<file path="config.mk">
export PLATFORM = asap7
export DESIGN_NAME = mul_digit_serial
export DESIGN_NICKNAME = d
export VERILOG_FILES = /design/src/rtl/mul_digit_serial.sv
export SDC_FILE = /design/constraint.sdc
export NUM_CORES = 1
export LEC_CHECK = 0
export BUFFER_PORTS_ARGS = -buffer_cell BUFx2_ASAP7_75t_R
export CAP_MARGIN = 20
export CORE_UTILIZATION = 40
export CORNER = BC
export DETAILED_ROUTE_END_ITERATION = 8
export SLEW_MARGIN = 20
export SYNTH_ARGS = -nofsm -noshare
export SYNTH_HDL_FRONTEND = slang
export SYNTH_SLANG_ARGS = --single-unit
</file>
<file path="constraint.sdc">
# times in ps, capacitances in fF
create_clock -name clk -period 610 [get_ports clk]
set_input_delay 91.5 -clock clk [delete_from_list [all_inputs] [get_ports clk]]
set_output_delay 91.5 -clock clk [all_outputs]
set_load 10 [all_outputs]
</file>
<file path="src/rtl/mul_digit_serial.sv">
// Digit-serial unsigned multiplier/accumulator.
// Operand b is consumed two bits per cycle, LSB digit first; each digit's
// partial product (a x digit) is shifted into place and added to a working
// sum. In accumulate mode the working sum starts from the previous result,
// so consecutive products can be summed for convolution MACs.
//
//  state | meaning
//  ------+------------------------------------------------------------
//  IDLE  | ready for an operand pair; clear may zero the result
//  RUN   | one 2-bit digit of b per cycle folded into the working sum
//  DONE  | result presented; held until downstream takes it
module mul_digit_serial #(
   parameter int W     = 8,
   parameter int ACC_W = 2*W+4
)(
   input  logic             clk,
   input  logic             reset,
   input  logic             in_valid,
   output logic             in_ready,
   input  logic [W-1:0]     a,
   input  logic [W-1:0]     b,
   input  logic             acc_mode,
   input  logic             clear,
   output logic             out_valid,
   input  logic             out_ready,
   output logic [ACC_W-1:0] result,
   output logic             busy
);

   localparam int D  = W/2;
   localparam int CW = (D > 1) ? $clog2(D) : 1;
   localparam logic [CW-1:0] K_LAST = CW'(D-1);

   typedef enum logic [1:0] {
      IDLE = 2'd0,
      RUN  = 2'd1,
      DONE = 2'd2
   } state_t;

   state_t           state;
   logic [W-1:0]     a_q;
   logic [W-1:0]     b_q;
   logic [CW-1:0]    k;
   logic [ACC_W-1:0] sum;
   logic [ACC_W-1:0] result_q;

   logic [W-1:0]     b_shift;
   logic [1:0]       digit;
   logic [W+1:0]     pp;
   logic [ACC_W-1:0] pp_shift;
   logic [ACC_W-1:0] sum_next;

   // Partial product of the current digit, aligned to bit 2k, added to the sum.
   always_comb begin
      b_shift  = b_q >> {k, 1'b0};
      digit    = b_shift[1:0];
      pp       = ({2'b00, a_q}      & {(W+2){digit[0]}})
               + ({1'b0, a_q, 1'b0} & {(W+2){digit[1]}});
      pp_shift = ACC_W'(pp) << {k, 1'b0};
      sum_next = sum + pp_shift;
   end

   // Control FSM with operand latches, digit index, working sum and result.
   always_ff @(posedge clk or negedge reset) begin
      if (!reset) begin
         state    <= IDLE;
         a_q      <= '0;
         b_q      <= '0;
         k        <= '0;
         sum      <= '0;
         result_q <= '0;
      end else begin
         case (state)
            IDLE: begin
               if (clear)
                  result_q <= '0;
               if (in_valid) begin
                  a_q   <= a;
                  b_q   <= b;
                  k     <= '0;
                  // A clear in the same cycle wins over accumulation.
                  sum   <= (acc_mode && !clear) ? result_q : '0;
                  state <= RUN;
               end
            end
            RUN: begin
               sum <= sum_next;
               k   <= k + CW'(1);
               if (k == K_LAST) begin
                  result_q <= sum_next;
                  state    <= DONE;
               end
            end
            DONE: begin
               if (out_ready)
                  state <= IDLE;
            end
            default: state <= IDLE;
         endcase
      end
   end

   // Handshake flags are pure state decodes; no input reaches them combinationally.
   always_comb begin
      in_ready  = (state == IDLE);
      out_valid = (state == DONE);
      busy      = (state != IDLE);
      result    = result_q;
   end

endmodule

</file>
# Word level (Yosys, flattened, before mapping)
# Cells that the tools add are included.
[word_totals]
regBits = 60
latchBits = 0
ram_bits = 0
romBits = 0
inputBits = 22
elab_cells = 41
memories = 0
[classes]
add_sub_neg = 3
multipliers = 0
n_div = 0
n_lt_le_gt_ge = 0
eq_ne = 7
shift = 2
n_mux = 12
bitwise_logic = 2
n_reduce_logical = 9
[op_table]
columns = ["cell", "count"]
rows = [
  ["20-bit two-way mux", 4],
  ["20-bit one-hot mux with 2 select lines", 2],
  ["20-bit adder", 1],
  ["10-bit by 3-bit left shift with 20-bit output", 1],
  ["10-bit adder", 1],
  ["8-bit by 10-bit AND with 10-bit output", 1],
  ["9-bit by 10-bit AND with 10-bit output", 1],
  ["2-bit two-way mux", 4],
  ["8-bit by 3-bit >> shifter with 2-bit output", 1],
  ["2-bit one-hot mux with 3 select lines", 1],
  ["3-bit AND reduction", 2],
  ["2-bit equality test, second input constant", 2],
  ["2-bit by 1-bit != test with 1-bit output, second input constant", 2],
  ["2-bit != test, second input constant", 2],
  ["2-bit one-hot mux with 2 select lines", 1],
  ["2-bit AND reduction", 2],
  ["2-bit nonzero test", 2],
  ["2-bit by 1-bit adder with 2-bit output, second input constant", 1],
  ["2-bit by 1-bit equality test with 1-bit output, second input constant", 1],
  ["2-bit logical NOT", 1],
  ["1-bit logical AND", 1],
  ["1-bit logical NOT", 1],
]

# Longest topological paths before layout
# Gate-level depths: netlist (run 1).
[logic_depth]
depth_word = 7
mapped_depth = 23
ltp_nobuf = 21

# Worst setup path before layout (run 1)
# No wires, ideal clock.
[synth_path]
path_kind = "register to register"
start = "register k[0]"
end = "register result_q[15] (netlist: result[15])"
setup_time_ps = 14.9
t_arrival_ps = 553.1
required_ps = 595.1
setup_slack_ps = 42.0
path_stages_with_launch = 24
synth_period_minus_slack_ps = 568.0
cell_sequence = "DFFASRHQNx1 -> BUFx6f -> INVx4 -> BUFx12f -> AOI211x1 -> AO22x1 -> AND3x1 -> FAx1 -> INVx1 -> OA211x2 -> OR5x1 -> OA211x2 -> AND2x2 -> FAx1 -> INVx1 -> FAx1 -> AO31x2 -> AO22x1 -> AO211x2 -> AND2x2 -> OAI21x1 -> AO221x1 -> XOR2x2 -> AO22x1"
[synth_via]
elab_chain_cells = 7
[synth_rtl]
columns = ["item", "line", "rtl"]
rows = [
  ["start: declaration", "43", "logic [CW-1:0] k;"],
  ["start signal: assignment", "88", "k <= k + CW'(1);"],
  ["8-bit by 3-bit >> shifter with 2-bit output", "55", "b_shift = b_q >> {k, 1'b0};"],
  ["8-bit by 10-bit AND with 10-bit output / 9-bit by 10-bit AND with 10-bit output (equally long branches)", "57, 58", ""],
  ["10-bit adder", "58", "+ ({1'b0, a_q, 1'b0} & {(W+2){digit[1]}});"],
  ["10-bit by 3-bit left shift with 20-bit output", "59", "pp_shift = ACC_W'(pp) << {k, 1'b0};"],
  ["20-bit adder", "60", "sum_next = sum + pp_shift;"],
  ["20-bit two-way mux", "89", "if (k == K_LAST) begin"],
  ["20-bit one-hot mux with 2 select lines", "73", "case (state)"],
  ["end signal: assignment", "90", "result_q <= sum_next;"],
  ["end: declaration", "45", "logic [ACC_W-1:0] result_q;"],
]
# Parallel ways exist; a longest one is shown, timed or not. The select of a mux whose other input is x is not followed.
# A chain may end at the register's enable or synchronous reset.

# Worst setup path after layout (run 1)
# Same ends and word-level chain as after synthesis.

==> results.toml, run 1 <==
[routing]
route.m4.wl_um = 123
wl_per_cell_um = 2.225
vias = 6107
routed_wl_mm = 1.802
route.detailed.drc = 0
wl_m2_um = 705
first_pass_iters = 4
ant_nets = 0
drtIter0Drc = 148
vias_per_cell = 7.540
wl_m3_um = 938

[layout]
instances_no_fill = 810
layout-drive-gt1-share = 0.3428
multi_input_area_um2 = 52.56
layout.nets = 728
nFillCells = 1017
final-seq-area_um2 = 22.74
syn_to_final_growth_pct = 11.29
num_antenna_cells = 0

[power_and_ir_drop]
p_leak_nw = 47.37
p_per_area_mw_per_mm2 = 21250
peakVddDrop_mv = 5.409

[grt]
grt_pass1_vias = 5688
grt_start_max_net_pins = 61
grt_pass1_wl_mm = 2.882
track_usage = 0.08387
gr-total-overflow = 0

[flow_run]
cap_violations = 0

[timing]
tns_ps = 0
finalClockSkew_ps = 4.171
rsz0062_at_grt = "no"
timing.final.crit_share = 0.9676
max_slew_margin = 0.3199
hold_viol_final = 0
final-max-slew-violation-count = 0
max_slew.worst_pin.slew_ps = 217.6
fmax_ghz = 1.694
finalCriticalPeriod_ps = 590.2
finalSetupViolations = 0

[worst_setup_path]
cp_top_family = "compound AO/OA/AOI/OAI gates"
worstPathRequired_ps = 645
r2r_setup_slack_ps = 20
arrival_ps = 626
cp-end-kind = "flop"
timing.critical_path.buf_inv = 4
critPathSlowestCell = "DFFASRHQNx1"
worst_path_largest_cell_delay_ps = 45
crit_chain = "BUFx6f -> BUFx3 -> NAND2x1 -> OA21x2 -> AO22x1 -> AND3x1 -> FAx1 -> INVx1 -> OA211x2 -> OR5x1 -> OA211x2 -> AND2x2 -> FAx1 -> INVx1 -> FAx1 -> AO31x2 -> AO22x1 -> AO211x2 -> AND2x2 -> OAI21x1 -> AO221x1 -> XOR2x2 -> AO22x1"
r2r_start = "k[0]$_DFFE_PN0P_"
startpoint = "k[0]$_DFFE_PN0P_"
path_max_fanout = 12
start_kind = "flop"
worstSetupPathType = "flop to flop"

[synthesis]
synth.cell_area_um2 = 80.88
synth_flop_cell = "DFFASRHQNx1"
syn_inst = 608
async_flop_share = 1.000
ys_types = 47
syn_avg_cell_area_um2 = 0.1330
ys_ff_latch = 60
yosysSeqAreaShare = 0.2812
yosysWarningCount = 1

[run_status]
status = "finished, final reports clean"

[clock_tree]
numCtsBuffers = 9
cts_max_level = 3
cts_tree = "built"
cts_max_path_buffers = 2
clk_latency_ps = 49
cts_resized = 0
clock-root-buffer = "BUFx4"
clk_pin_slew_ps = 20
cts_sinks = 60

[floorplanning]
die_height_um = 16.22
ios = 45
dieArea_um2 = 263.1
chipWidth_um = 16.22
coreArea_um2 = 198.6
initial_core_util = 0.4071
rows = 52

[min_path]
min_path_type = "flop to flop"
hp-start = "result[3]$_DFFE_PN0P_"

[placement]
dpl.cell_count = 792
dp_hpwl_mm = 1.357
gp_congestion = 0.5836
port_buffers = 44
==> layout by cell type (no fill, tap or decap), drive strengths merged, types with 11 or more instances in the layout <==
master,count
OA211,23
NOR2,33
XOR2,15
OAI21,17
XNOR2,17
AOI21,18
AND3,23
OR3,29
AO21,63
INV,63
NAND2,35
AND2,25
OR2,18
OA21,28
OR4,11
TIEHI,60
BUF,67
DFFASRHQN,60
==> area by class of cell <==
| class | count | area share |
|---|---|---|
| Multi-Input combinational cell | 455 | 0.5840 |
| Sequential cell | 60 | 0.2527 |
| Timing Repair Buffer | 56 | 0.04795 |
| Tap cell | 104 | 0.03370 |
| Inverter | 59 | 0.02932 |
| Tie cell | 60 | 0.02916 |
| Clock buffer | 11 | 0.01539 |
| Clock inverter | 5 | 0.007776 |
==> kinds of logic after synthesis <==
logic type,after synthesis,share of synthesized area
xor gates and xnor gates,32,0.06364
DFF,60,0.2812
AOI/OAI and AO/OA,219,0.3434
adders and majority gates,11,0.02235
and+or+nand+nor,193,0.2205
buffers and inverters,92,0.06833
other,1,0.0005408
==> sequential cells by signal, indices dropped and copies added (netlist names) <==
name,flops
result,20
a_q,8
state,2
b_q,8
sum,20
k,2
==> metrics by stage <==
step / area (um^2) / util / hold slack [ps] / power (mW) / setup WS [ps]
after CTS: 89.77 / 0.4519 / 40.63 / 1.909 / 4.251
after global placement: 87.68 / 0.4414 / 39.83 / 1.763 / 23.21
after floorplan: 83.46 / - / 38.04 / 1.640 / 41.98
after global routing: 90.00 / 0.4531 / 42.18 / 1.983 / 2.738
final: 90.00 / 0.4531 / 40.23 / 1.913 / 19.77
after detailed placement: 87.68 / 0.4414 / 40.46 / 1.776 / 9.883
==> power by group <==
| part | total (mW) | internal [mW] | switching [mW] | leakage, nW |
|---|---|---|---|---|
| Clock | 0.131 | 0.0635 | 0.0676 | 1.53 |
| Combinational | 1.46 | 0.680 | 0.778 | 39.2 |
| Sequential | 0.324 | 0.230 | 0.0941 | 6.61 |
==> per-layer routing <==
| layer | up-vias | share of wire | global-route usage |
|---|---|---|---|
| M2 | 3465 | 0.39 | 0.1919 |
| M5 | 0 | 0.019 | 0.01613 |
| M7 | - | 0 | 0 |
| M3 | 302 | 0.52 | 0.1777 |
| M4 | 39 | 0.068 | 0.01957 |
| M6 | 0 | 0 | 0 |
| M1 | 2301 | - | - |
==> worst register-to-register path, delay by kind of cell (launching register included) <==
kind / cells / stage delay (ps)
AOI/OAI and AO/OA: 10 / 240
xor gates and xnor gates: 1 / 25
adders and majority gates: 3 / 93
buffers and inverters: 4 / 70
DFF: 1 / 45
and+or+nand+nor: 5 / 104
==> Yosys cell counts, drive strengths merged, types with 11 or more instances <==
master     number  area (um^2)
OR3            29        2.537
OA211          23        2.683
OAI21          17        1.983
OR2            18        1.575
BUF            33        2.887
INV            59        2.639
XNOR2          17        2.741
NAND2          35        3.062
AOI21          18        2.100
NOR2           33        2.887
DFFASRHQN      60        22.74
AO21           63        5.526
OR4            11        1.137
AND3           23        2.012
AND2           25        2.187
XOR2           15        2.406
OA21           28        2.858
==> worst paths after layout <==
check | endpoint | cells past startpoint
worst max-delay path | result[15]$_DFFE_PN0P_ | 23
min in group asynchronous | a_q[6]$_DFFE_PN0P_ | 1
worst max register to register | result[15]$_DFFE_PN0P_ | 23
worst min register to register | result[3]$_DFFE_PN0P_ | 1
max in group asynchronous | sum[4]$_DFFE_PN0P_ | 1
worst min-delay path | result[3]$_DFFE_PN0P_ | 1
==> repair_timing <==
item                                    CTS  global route
hold buffers                              0             0
endpoints found under the setup margin    0             8
setup buffers                             0             2
endpoints found under the hold margin     0             0
Note: power is estimated with default switching activity, not from simulation.
==> inputs of run 2 (changes only) <==
CTS_BUF_LIST = BUFx2_ASAP7_75t_R   (was unset)
==> run 2 against run 1 <==
Against the previous run:
- utilization shrank 0.31 points
- cell area shrank 0.68%
- critical path depth is the same
- setup slack lost 3.0 ps
- combinational power is essentially flat
- sequential share of layout area grew 0.17 points
- sequential cell count is the same
- hold slack gained 0.55 ps
- wire length grew 0.28%
- clock-buffer cell count shrank 2
- clock skew grew 2.0 ps
- largest cell class unchanged
- highest routed layer unchanged
==> results.toml, run 2 (same netlist as run 1, synthesis figures left out) <==
[clock_tree]
hold_buffers = 0
clk_pin_slew_ps = 31
cts_tree = "built"
cts_max_path_buffers = 2
numCtsBuffers = 9
postCtsSetupBuffers = 0
clk_latency_ps = 50
cts_resized = 0
cts_max_level = 3
cts_sinks = 60
clock-root-buffer = "BUFx2"

[floorplanning]
die_height_um = 16.22
initial_core_util = 0.4071
dieArea_um2 = 263.1
rows = 52
coreArea_um2 = 198.6
chipWidth_um = 16.22
ios = 45

[routing]
vias = 6152
vias_per_cell = 7.595
first_pass_iters = 3
ant_nets = 0
wl_per_cell_um = 2.231
route.detailed.drc = 0
routed_wl_mm = 1.807
drtIter0Drc = 129

[worst_setup_path]
endpoint = "result[15]$_DFFE_PN0P_"
startpoint = "k[0]$_DFFE_PN0P_"
reg2reg_to = "result[15]$_DFFE_PN0P_"
worstSetupPathType = "flop to flop"
arrival_ps = 629
r2r_cells = 23
path_max_fanout = 12
r2r_start = "k[0]$_DFFE_PN0P_"
start_kind = "flop"
r2r_setup_slack_ps = 17
worstPathRequired_ps = 646
cp-end-kind = "flop"

[timing]
hold_viol_final = 0
tns_ps = 0
finalCriticalPeriod_ps = 593.3
finalWorstSetupSlack_ps = 16.73
max_slew_margin = 0.3219
final-max-slew-violation-count = 0
hold_slack_ps = 40.79
max_slew.worst_pin.slew_ps = 217.0
timing.final.crit_share = 0.9726
finalSetupViolations = 0
fmax_ghz = 1.686
finalClockSkew_ps = 6.152

[placement]
dp_hpwl_mm = 1.357
port_buffers = 44
dpl.cell_count = 792
gp_congestion = 0.5836
placed_area_um2 = 87.68
pre_cts_ws_ps = 9.883

[layout]
instances_no_fill = 810
syn_to_final_growth_pct = 10.53
final_common_cell = "AO21x1"
layout_common_cells = "AO21x1 (62), DFFASRHQNx1 (60), TIEHIx1 (60)"
layout-drive-gt1-share = 0.3428
nFillCells = 1023
fin_util = 0.4500
stdcell_area_um2 = 89.39
layout.nets = 728
num_antenna_cells = 0

[flow_run]
cap_violations = 0

[grt]
grt_pass1_wl_mm = 2.889
gr-total-overflow = 0
grt_start_max_net_pins = 61
track_usage = 0.08408
grt_pass1_vias = 5713

[power_and_ir_drop]
p_leak_nw = 46.69
peakVddDrop_mv = 5.075
p_per_area_mw_per_mm2 = 21010
total_power_mw = 1.878

[min_path]
min_path_type = "flop to flop"

[run_status]
status = "finished, final reports clean"
-- run 2: cell types whose count changed in the layout (fill, tap and decap cells not counted), sizes merged --
cell  change
BUF       -2
INV       +2
-- run 2: cell type report --
cell class	instances	area (um^2)	share of cell area
clock buffers	9	0.6561	0.007340
clock inverters	7	0.8165	0.009134
inverters	59	2.639	0.02952
multi-input cells	455	52.56	0.5880
flip-flops and latches	60	22.74	0.2544
well taps	104	3.033	0.03393
tie cells	60	2.624	0.02936
repair buffers	56	4.316	0.04828
-- run 2: per-layer routing --
| metal | GRT usage | routed length [um] |
|---|---|---|
| M3 | 0.1780 | 939 |
| M6 | 0 | 0 |
| M7 | 0 | 0 |
| M2 | 0.1918 | 701 |
| M5 | 0.01567 | 35 |
| M4 | 0.02092 | 131 |
-- run 2: how the worst min path moves through the flow --
stage / startpoint / endpoint / slack, ps / cells past startpoint
global placement: sum[3]$_DFFE_PN0P_ / sum[3]$_DFFE_PN0P_ / 40 / 1
detailed placement: result[4]$_DFFE_PN0P_ / result[4]$_DFFE_PN0P_ / 40 / 1
CTS: sum[3]$_DFFE_PN0P_ / sum[3]$_DFFE_PN0P_ / 41 / 1
finish: result[3]$_DFFE_PN0P_ / result[3]$_DFFE_PN0P_ / 41 / 1
global route: sum[3]$_DFFE_PN0P_ / sum[3]$_DFFE_PN0P_ / 43 / 1
floorplan: sum[3]$_DFFE_PN0P_ / sum[3]$_DFFE_PN0P_ / 38 / 1
-- run 2: power breakdown --
part           internal [mW]  total (mW)  switching (mW)  leakage [nW]
logic                  0.680        1.46           0.779          39.2
clock network         0.0276      0.0951          0.0675         0.844
registers              0.229       0.323          0.0940          6.61
total                  0.937        1.88           0.941          46.7
-- run 2: worst max-delay path, stage by stage, from the launching register on --
cell,delay (ps)
DFFASRHQNx1,47
BUFx6f,19
BUFx3,15
NAND2x1,7
OA21x2,17
AO22x1,33
AND3x1,22
FAx1,38
INVx1,20
OA211x2,37
OR5x1,37
OA211x2,34
AND2x2,18
FAx1,24
INVx1,14
FAx1,31
AO31x2,23
AO22x1,19
AO211x2,23
AND2x2,18
OAI21x1,13
AO221x1,26
XOR2x2,25
AO22x1,16
==> inputs of run 3 (changes only) <==
CORE_ASPECT_RATIO = 0.75   (was unset)
CORE_UTILIZATION = 67   (was 40)
PLACE_DENSITY = 0.89   (was unset)
clock period = 740 ps   (was 610 ps; I/O delays follow)
==> run 3 against run 2 <==
Against the previous run:
- final cell count down 5.7%
- sequential share of layout area up 0.67 points
- sequential power down 17%
- register-to-register slack better by 87 ps
- largest power group unchanged
- first-iteration DRC count up 56%
- clock skew down 1.4 ps
==> results.toml, run 3 (same netlist as run 1, synthesis figures left out) <==
[run_status]
status = "finished, final reports clean"

[grt]
gr-total-overflow = 0
grt_start_max_net_pins = 61
grt_pass1_vias = 5652
track_usage = 0.1243
grt_pass1_wl_mm = 2.749

[power_and_ir_drop]
p_leak_nw = 45.75
total_power_mw = 1.531
p_per_area_mw_per_mm2 = 17580
peakVddDrop_mv = 4.394

[routing]
routed_wl_mm = 1.692
vias = 6237
route.detailed.drc = 0
wl_per_cell_um = 2.215
vias_per_cell = 8.164
drtIter0Drc = 201
ant_nets = 0
first_pass_iters = 4

[timing]
fmax_ghz = 1.571
final-max-slew-violation-count = 0
finalSetupViolations = 0
timing.final.crit_share = 0.8600
rsz0062_at_grt = "no"
max_slew_margin = 0.3124
finalCriticalPeriod_ps = 636.4
finalWorstSetupSlack_ps = 103.6
hold_viol_final = 0
hold_slack_ps = 40.14
tns_ps = 0
finalClockSkew_ps = 4.781
max_slew.worst_pin.slew_ps = 220.0

[layout]
fin_util = 0.7509
layout_common_cells = "AO21x1 (62), DFFASRHQNx1 (60), TIEHIx1 (60)"
final_common_cell = "AO21x1"
stdcell_area_um2 = 87.10
instances_no_fill = 764
layout.nets = 718
nFillCells = 596
num_antenna_cells = 0
multi_input_area_um2 = 52.56
syn_to_final_growth_pct = 7.698
final-seq-area_um2 = 22.74
layout-drive-gt1-share = 0.3333

[clock_tree]
cts_max_path_buffers = 2
cts_sinks = 60
cts_resized = 0
postCtsSetupBuffers = 0
cts_max_level = 3
cts_tree = "built"
clock-root-buffer = "BUFx2"
numCtsBuffers = 9
clk_pin_slew_ps = 24
hold_buffers = 0
clk_latency_ps = 48

[floorplanning]
die_height_um = 11.52
chipWidth_um = 14.69
ios = 45
dieArea_um2 = 169.1
coreArea_um2 = 116.0
initial_core_util = 0.6972
rows = 34

[worst_setup_path]
timing.critical_path.buf_inv = 3
crit_chain = "BUFx3 -> AND2x2 -> AOI211x1 -> AO22x1 -> AND3x1 -> FAx1 -> INVx1 -> OA211x2 -> OR5x1 -> OA211x2 -> AND2x2 -> FAx1 -> INVx1 -> FAx1 -> AO31x2 -> AO22x1 -> AO211x2 -> AND2x2 -> OAI21x1 -> AO221x1 -> XOR2x2 -> AO22x1"
path_max_fanout = 34
worstPathRequired_ps = 774
cp_top_family = "compound AO/OA/AOI/OAI gates"
start_kind = "flop"
critPathSlowestCell = "DFFASRHQNx1"
r2r_setup_slack_ps = 104
worst_path_largest_cell_delay_ps = 53
arrival_ps = 671
cp-end-kind = "flop"
worstSetupPathType = "flop to flop"

[placement]
gp_congestion = 0.5845
placed_area_um2 = 85.93
dpl.cell_count = 748
port_buffers = 44
pre_cts_ws_ps = 116.9
dp_hpwl_mm = 1.287

[flow_run]
cap_violations = 0

[min_path]
min_path_type = "flop to flop"
## run 3: final timing paths
path | startpoint | endpoint | depth (start not counted)
worst min-delay path | sum[3]$_DFFE_PN0P_ | sum[3]$_DFFE_PN0P_ | 1
max in group asynchronous | reset | sum[13]$_DFFE_PN0P_ | 1
min in group asynchronous | reset | b_q[2]$_DFFE_PN0P_ | 1
worst min register to register | sum[3]$_DFFE_PN0P_ | sum[3]$_DFFE_PN0P_ | 1
worst max register to register | k[0]$_DFFE_PN0P_ | result[15]$_DFFE_PN0P_ | 22
worst max-delay path | k[0]$_DFFE_PN0P_ | result[15]$_DFFE_PN0P_ | 22
## run 3: worst reg2reg max path: stages, from the launching register on
cell	delay, ps
DFFASRHQNx1	53
BUFx3	42
AND2x2	25
AOI211x1	18
AO22x1	43
AND3x1	22
FAx1	37
INVx1	20
OA211x2	37
OR5x1	37
OA211x2	34
AND2x2	19
FAx1	24
INVx1	14
FAx1	33
AO31x2	24
AO22x1	19
AO211x2	23
AND2x2	18
OAI21x1	14
AO221x1	26
XOR2x2	26
AO22x1	17
## run 3: power breakdown
| part | total (mW) | internal [mW] | leakage, nW | switching [mW] |
|---|---|---|---|---|
| Sequential | 0.267 | 0.189 | 6.61 | 0.0780 |
| Clock | 0.0718 | 0.0230 | 0.723 | 0.0488 |
| Combinational | 1.19 | 0.548 | 38.4 | 0.644 |
## run 3: cell type report
cell class	count	area share
flip-flops and latches	60	0.2611
tie cells	60	0.03013
inverters	59	0.03030
clock buffers	11	0.009207
multi-input cells	455	0.6034
repair buffers	46	0.03883
clock inverters	5	0.004185
well taps	68	0.02277
## run 3: layer usage
layer  global-route usage  up-vias  wire length, um
M3                 0.2476      519              819
M4                0.03531       41              239
M5                0.02268        0               33
M1                      -     2283                -
M6                      0        0                0
M2                 0.3017     3394              599
M7                      0        -                0
